<file path="src/rtl/servo_bank.sv">
// Multi-channel RC-servo PWM generator with a shared frame counter and frame-aligned position updates.
// Define SERVO_SLEW_EN to limit each channel's position change to SLEW_STEP per frame.
module servo_bank #(
  parameter int unsigned CHANNELS  = 4,
  parameter int unsigned VALUE_W   = 10,
  parameter int unsigned CLK_HZ    = 16000000,
  parameter int unsigned PERIOD_US = 20000,
  parameter int unsigned MIN_US    = 1000,
  parameter int unsigned MAX_US    = 2000,
  parameter int unsigned SLEW_STEP = 8,
  localparam int unsigned CH_W     = (CHANNELS > 1) ? $clog2(CHANNELS) : 1
) (
  input  logic                CLK,
  input  logic                RST,
  input  logic                WR_EN,
  input  logic [CH_W-1:0]     WR_CH,
  input  logic [VALUE_W-1:0]  WR_VALUE,
  input  logic [CHANNELS-1:0] ENABLE,
  output logic [CHANNELS-1:0] PWM,
  output logic                FRAME_START
);

  localparam int unsigned TPU      = CLK_HZ / 1000000;
  localparam int unsigned PERIOD_T = PERIOD_US * TPU;
  localparam int unsigned MIN_T    = MIN_US * TPU;
  localparam int unsigned SPAN_T   = (MAX_US - MIN_US) * TPU;
  localparam int unsigned CNT_W    = $clog2(PERIOD_T);
  localparam int unsigned SPAN_W   = $clog2(SPAN_T + 1);
  localparam int unsigned PROD_W   = VALUE_W + SPAN_W;

  localparam logic [VALUE_W-1:0] CENTER = VALUE_W'(1) << (VALUE_W - 1);

  localparam longint unsigned MaxPulse =
      64'(MIN_T) + ((((64'd1 << VALUE_W) - 64'd1) * 64'(SPAN_T)) >> VALUE_W);

  if (MaxPulse >= 64'(PERIOD_T)) begin : g_bad_period
    $error("servo_bank: longest pulse does not leave a low interval in the frame");
  end
  if ((CLK_HZ % 1000000) != 0 || MAX_US <= MIN_US || SLEW_STEP == 0) begin : g_bad_cfg
    $error("servo_bank: invalid clock, pulse range or slew configuration");
  end

  // Full-width product, truncated after the shift; no rounding.
  function automatic logic [CNT_W-1:0] pulse_of(input logic [VALUE_W-1:0] v);
    logic [PROD_W-1:0] prod;
    prod = PROD_W'(v) * PROD_W'(SPAN_T);
    return CNT_W'(MIN_T) + CNT_W'(prod >> VALUE_W);
  endfunction

  logic [CNT_W-1:0]                   fcnt_q;
  logic [CHANNELS-1:0][VALUE_W-1:0]   shadow_q, active_q, active_d;
  logic [CHANNELS-1:0]                en_act_q;
  logic                               frame_tick;

  assign frame_tick = (fcnt_q == '0);

`ifdef SERVO_SLEW_EN
  localparam logic [VALUE_W-1:0] STEP = VALUE_W'(SLEW_STEP);

  always_comb begin
    active_d = active_q;
    for (int i = 0; i < CHANNELS; i++) begin
      if (shadow_q[i] > active_q[i]) begin
        if ((shadow_q[i] - active_q[i]) > STEP) active_d[i] = active_q[i] + STEP;
        else                                    active_d[i] = shadow_q[i];
      end else if (shadow_q[i] < active_q[i]) begin
        if ((active_q[i] - shadow_q[i]) > STEP) active_d[i] = active_q[i] - STEP;
        else                                    active_d[i] = shadow_q[i];
      end
    end
  end
`else
  always_comb begin
    active_d = shadow_q;
  end
`endif

  always_ff @(posedge CLK) begin
    if (RST) begin
      fcnt_q      <= '0;
      PWM         <= '0;
      FRAME_START <= 1'b0;
      en_act_q    <= '0;
      shadow_q    <= {CHANNELS{CENTER}};
      active_q    <= {CHANNELS{CENTER}};
    end else begin
      fcnt_q      <= (fcnt_q == CNT_W'(PERIOD_T - 1)) ? '0 : fcnt_q + CNT_W'(1);
      FRAME_START <= frame_tick;
      // Copy uses the pre-edge shadow, so a same-cycle write lands next frame.
      if (frame_tick) begin
        active_q <= active_d;
        en_act_q <= ENABLE;
      end
      for (int i = 0; i < CHANNELS; i++) begin
        if (WR_EN && (WR_CH == CH_W'(i))) shadow_q[i] <= WR_VALUE;
        PWM[i] <= en_act_q[i] && !frame_tick && (fcnt_q <= pulse_of(active_q[i]));
      end
    end
  end

endmodule

</file>
<file path="config.mk">
export PLATFORM = asap7
export DESIGN_NAME = servo_bank
export DESIGN_NICKNAME = d
export VERILOG_FILES = /design/src/rtl/servo_bank.sv
export SDC_FILE = /design/constraint.sdc
export NUM_CORES = 1
export LEC_CHECK = 0
export BUFFER_PORTS_ARGS = -buffer_cell BUFx2_ASAP7_75t_R
export CAP_MARGIN = 15
export CORE_MARGIN = 1
export CORE_UTILIZATION = 35
export CORNER = BC
export DETAILED_ROUTE_END_ITERATION = 7
export PLACE_DENSITY = 0.58
export SKIP_CTS_REPAIR_TIMING = 1
export SYNTH_ARGS = -nofsm -noshare
export SYNTH_HDL_FRONTEND = slang
export SYNTH_SLANG_ARGS = --single-unit
</file>
<file path="constraint.sdc">
# times in ps, capacitances in fF
create_clock -name CLK -period 1770 [get_ports CLK]
set_input_delay 88.5 -clock CLK [delete_from_list [all_inputs] [get_ports CLK]]
set_output_delay 88.5 -clock CLK [all_outputs]
set_load 10 [all_outputs]
</file>
==> flow_metrics.env <==
export IMPL_status="complete, no violations"
export IMPL_groute_usage_overall=0.0701
export IMPL_row_count=86
export IMPL_wl_m4_um=218
export IMPL_rsz0062_at_grt="no"
export IMPL_rr_endpoint="PWM[0]"
export IMPL_cp_common_cell="FAx1"
export IMPL_p_sw_uw=564
export IMPL_setup_tns_ps=0
export IMPL_synthCells=1567
export IMPL_reg2reg_depth=21
export IMPL_syn_avg_cell_area_um2=0.122
export IMPL_crit_fanout=12
export IMPL_whs_ps=48.8
export IMPL_wl_m2_mm=1.59
export IMPL_cts_buffers=9
export IMPL_yosys_warnings=1
export IMPL_gp_congestion=0.550
export IMPL_place_inst=1670
export IMPL_synth_compound_area_share=0.219
export IMPL_layout_common_cells="191 x INVx1, 163 x NAND2x1, 111 x XNOR2x2"
export IMPL_drtAntennaViolNets=0
export IMPL_synth_comb_area_leader="simple AND/OR/NAND/NOR gates"
export IMPL_hold_path_depth=2
export IMPL_diodes=0
export IMPL_yosys_area_share_simple=0.234
export IMPL_finalNonFillerCells=1686
export IMPL_via_count=12900
export IMPL_crit_start="active_q[3]"
export IMPL_vias_per_cell=7.62
export IMPL_ios=24
export IMPL_synthToLayoutAreaGrowth_pct=1.33
export IMPL_hp_class="register to register"
export IMPL_pwr_share_seq=0.094
export IMPL_root_buffer="BUFx8"
export IMPL_ys_ff_latch=108
export IMPL_n_fill_cell=2549
export IMPL_wirelength_mm=3.66
export IMPL_crit_arrival_ps=715
export IMPL_crit_reg2reg_launch="active_q[3]"
export IMPL_start_util=0.353
export IMPL_drtPass1Iterations=4
export IMPL_clock_fmax_mhz=1470
export IMPL_layout_nets=1635
export IMPL_r2r_slack_ps=1092
export IMPL_drt_iter0_markers=388
export IMPL_powerDensity_nw_per_um2=6450
export IMPL_critical_path_top_delay_family="adder cells"
export IMPL_ir_drop_mv=1.66
export IMPL_crit_path_start_kind="register"
export IMPL_slew_violations=0
export IMPL_setup_violations_final=0
export IMPL_coreArea_um2=540
export IMPL_portBuffers=23
export IMPL_grt_ovfl_total=0
export IMPL_cts_tree="done"
export IMPL_yosys_area_top_type="DFFHQNx1"
export IMPL_hp_start="active_d[39]"
export IMPL_cap_violations=0
export IMPL_worst_ep_required_time_ps=1807
export IMPL_syn_num_nets=1693
export IMPL_min_to="active_q[39]"
export IMPL_htree_levels=3
export IMPL_comb_power_share=0.850
export IMPL_fp_dieArea_um2=642
export IMPL_cp_end_kind="register"
export IMPL_cpPeakStageDelay_ps=68
export IMPL_finalCritPeriodShare=0.383
export IMPL_m3_length_mm=1.82
export IMPL_ys_seq_area_frac=0.165
export IMPL_fin_worst_skew_ps=5.22
export IMPL_tightest_slew_ps=161
export IMPL_p_leak_nw=137
export IMPL_worstPathCellList="INVx1, FAx1, INVx1, FAx1, FAx1, FAx1, INVx1, FAx1, INVx1, FAx1, MAJx2, AOI221x1, OR3x1, XNOR2x2, OR3x1, AO221x1, OR4x1, OA31x2, OAI21x1, AO32x1, OA31x2"
export IMPL_synthArstFlopShare=0
export IMPL_drcViolationCount=0
export IMPL_routedWlPerCell_um=2.17
export IMPL_crit_buf_inv=4
export IMPL_cts_sinks=108
export IMPL_finalHoldViolCount=0
export IMPL_synth_top_area_share=0.165
export IMPL_synth_adder_area_share=0.143
export IMPL_synth_area_leaders="DFFHQNx1 17%, FAx1 11%, XNOR2x2 9.3%"
export IMPL_grt_pass1_vias=11500
export IMPL_p_clk_frac=0.057
export IMPL_swShare=0.452
export IMPL_min_period_ps=678
export IMPL_synth_flop_cell="DFFHQNx1"
export IMPL_clk_latency_ps=48
export IMPL_netlist_area_um2=191
export IMPL_relSlewSlack=0.498
export IMPL_drive_gt1_frac=0.363
export IMPL_cts_path_max_buffers=2
export IMPL_dp_final_hpwl_mm=2.91
export IMPL_intPower_uw=683
export IMPL_die_y_um=25.3
export IMPL_synth_cell_types=40
export IMPL_synth_xor_xnor_area_share=0.157
export IMPL_grt_pass1_wl_mm=5.89
export IMPL_grt_max_degree=83
export IMPL_worstSetupPathType="register to register"
export IMPL_die_x_um=25.3
export IMPL_slowest_stage="DFFHQNx1"
export IMPL_path_clk_slew_ps=16
export IMPL_final_common_cell="INVx1"
-- how the worst max path moves through the flow --
| stage | end | slack (ps) | cells after the start |
|---|---|---|---|
| after floorplan | PWM[0] | 1140 | 22 |
| final | PWM[0] | 1092 | 21 |
| after detailed placement | PWM[0] | 1089 | 21 |
| after global placement | PWM[0] | 1096 | 21 |
| after CTS | PWM[0] | 1091 | 21 |
| after global routing | PWM[0] | 1059 | 19 |
-- registers in the layout, summed over array words and instances, names as in the netlist --
name,cells
FRAME_START,1
PWM,4
active_d,40
active_q,40
en_act_q,4
fcnt_q,19
-- synth_stat cells (6+ instances only) --
master    number
AND2x2        68
AND3x1        51
AND4x1        24
AND5x1         6
AO21x1        78
AO221x1       17
AO32x1        10
AOI21x1       15
AOI221x1       9
AOI22x1        9
BUFx2         86
DFFHQNx1     108
FAx1         107
INVx1        191
MAJx2         41
NAND2x1      163
NAND3x1       11
NOR2x1        32
OA211x2      105
OA21x2        36
OA22x2         6
OA31x2         6
OAI21x1       34
OAI22x1        8
OR2x2         56
OR3x1         59
OR4x1         12
XNOR2x2      111
XOR2x2        70
-- layer usage --
layer,global-route usage,up-vias,part of all wire
M5,0.00997,0,0.0079
M6,0,0,0
M4,0.0128,15,0.060
M1,-,4925,-
M2,0.177,7420,0.43
M3,0.140,495,0.50
M7,0,-,0
-- cell type report --
type / instances / area (µm²) / share of cell area
sequential: 108 / 31.5 / 0.163
tap: 172 / 5.02 / 0.0260
timing repair buffer: 25 / 1.85 / 0.00959
multi-input combinational: 1173 / 144 / 0.743
inverter: 192 / 8.41 / 0.0436
clock inverter: 5 / 0.787 / 0.00408
clock buffer: 11 / 2.04 / 0.0106
-- cells by family (layout without fill, tap and decap cells) --
| group | after synthesis | after routing |
|---|---|---|
| adder cells (fa/ha/maj) | 148 | 148 |
| AND/OR/NAND/NOR | 489 | 489 |
| XOR/XNOR | 186 | 186 |
| buffers and inverters | 286 | 233 |
| AO/OA/AOI/OAI | 350 | 350 |
| flip-flops | 108 | 108 |
-- power groups by stage --
stage / Clock, mW / Combinational [mW] / Sequential [mW]
after floorplan: 0 / 1.01 / 0.110
after global placement: 0 / 1.05 / 0.120
after detailed placement: 0 / 1.06 / 0.120
after CTS: 0.0719 / 1.06 / 0.117
after global routing: 0.0746 / 1.11 / 0.117
final: 0.0707 / 1.06 / 0.117
-- per-stage QoR --
step,setup slack [ps],area (µm²),power (mW),util
finish,1092,193,1.25,0.357
global route,1059,193,1.30,0.357
CTS,1091,193,1.25,0.357
detailed placement,1089,190,1.18,0.352
global placement,1096,190,1.17,0.352
floorplan,1140,191,1.12,-
-- worst register-to-register path, stage delays in order, from the launching register on --
cell	delay (ps)
DFFHQNx1	68
INVx1	51
FAx1	45
INVx1	17
FAx1	44
FAx1	49
FAx1	58
INVx1	18
FAx1	27
INVx1	15
FAx1	24
MAJx2	28
AOI221x1	22
OR3x1	28
XNOR2x2	21
OR3x1	25
AO221x1	30
OR4x1	28
OA31x2	22
OAI21x1	9
AO32x1	21
OA31x2	22
No activity file was read; power rests on OpenSTA's default activity.
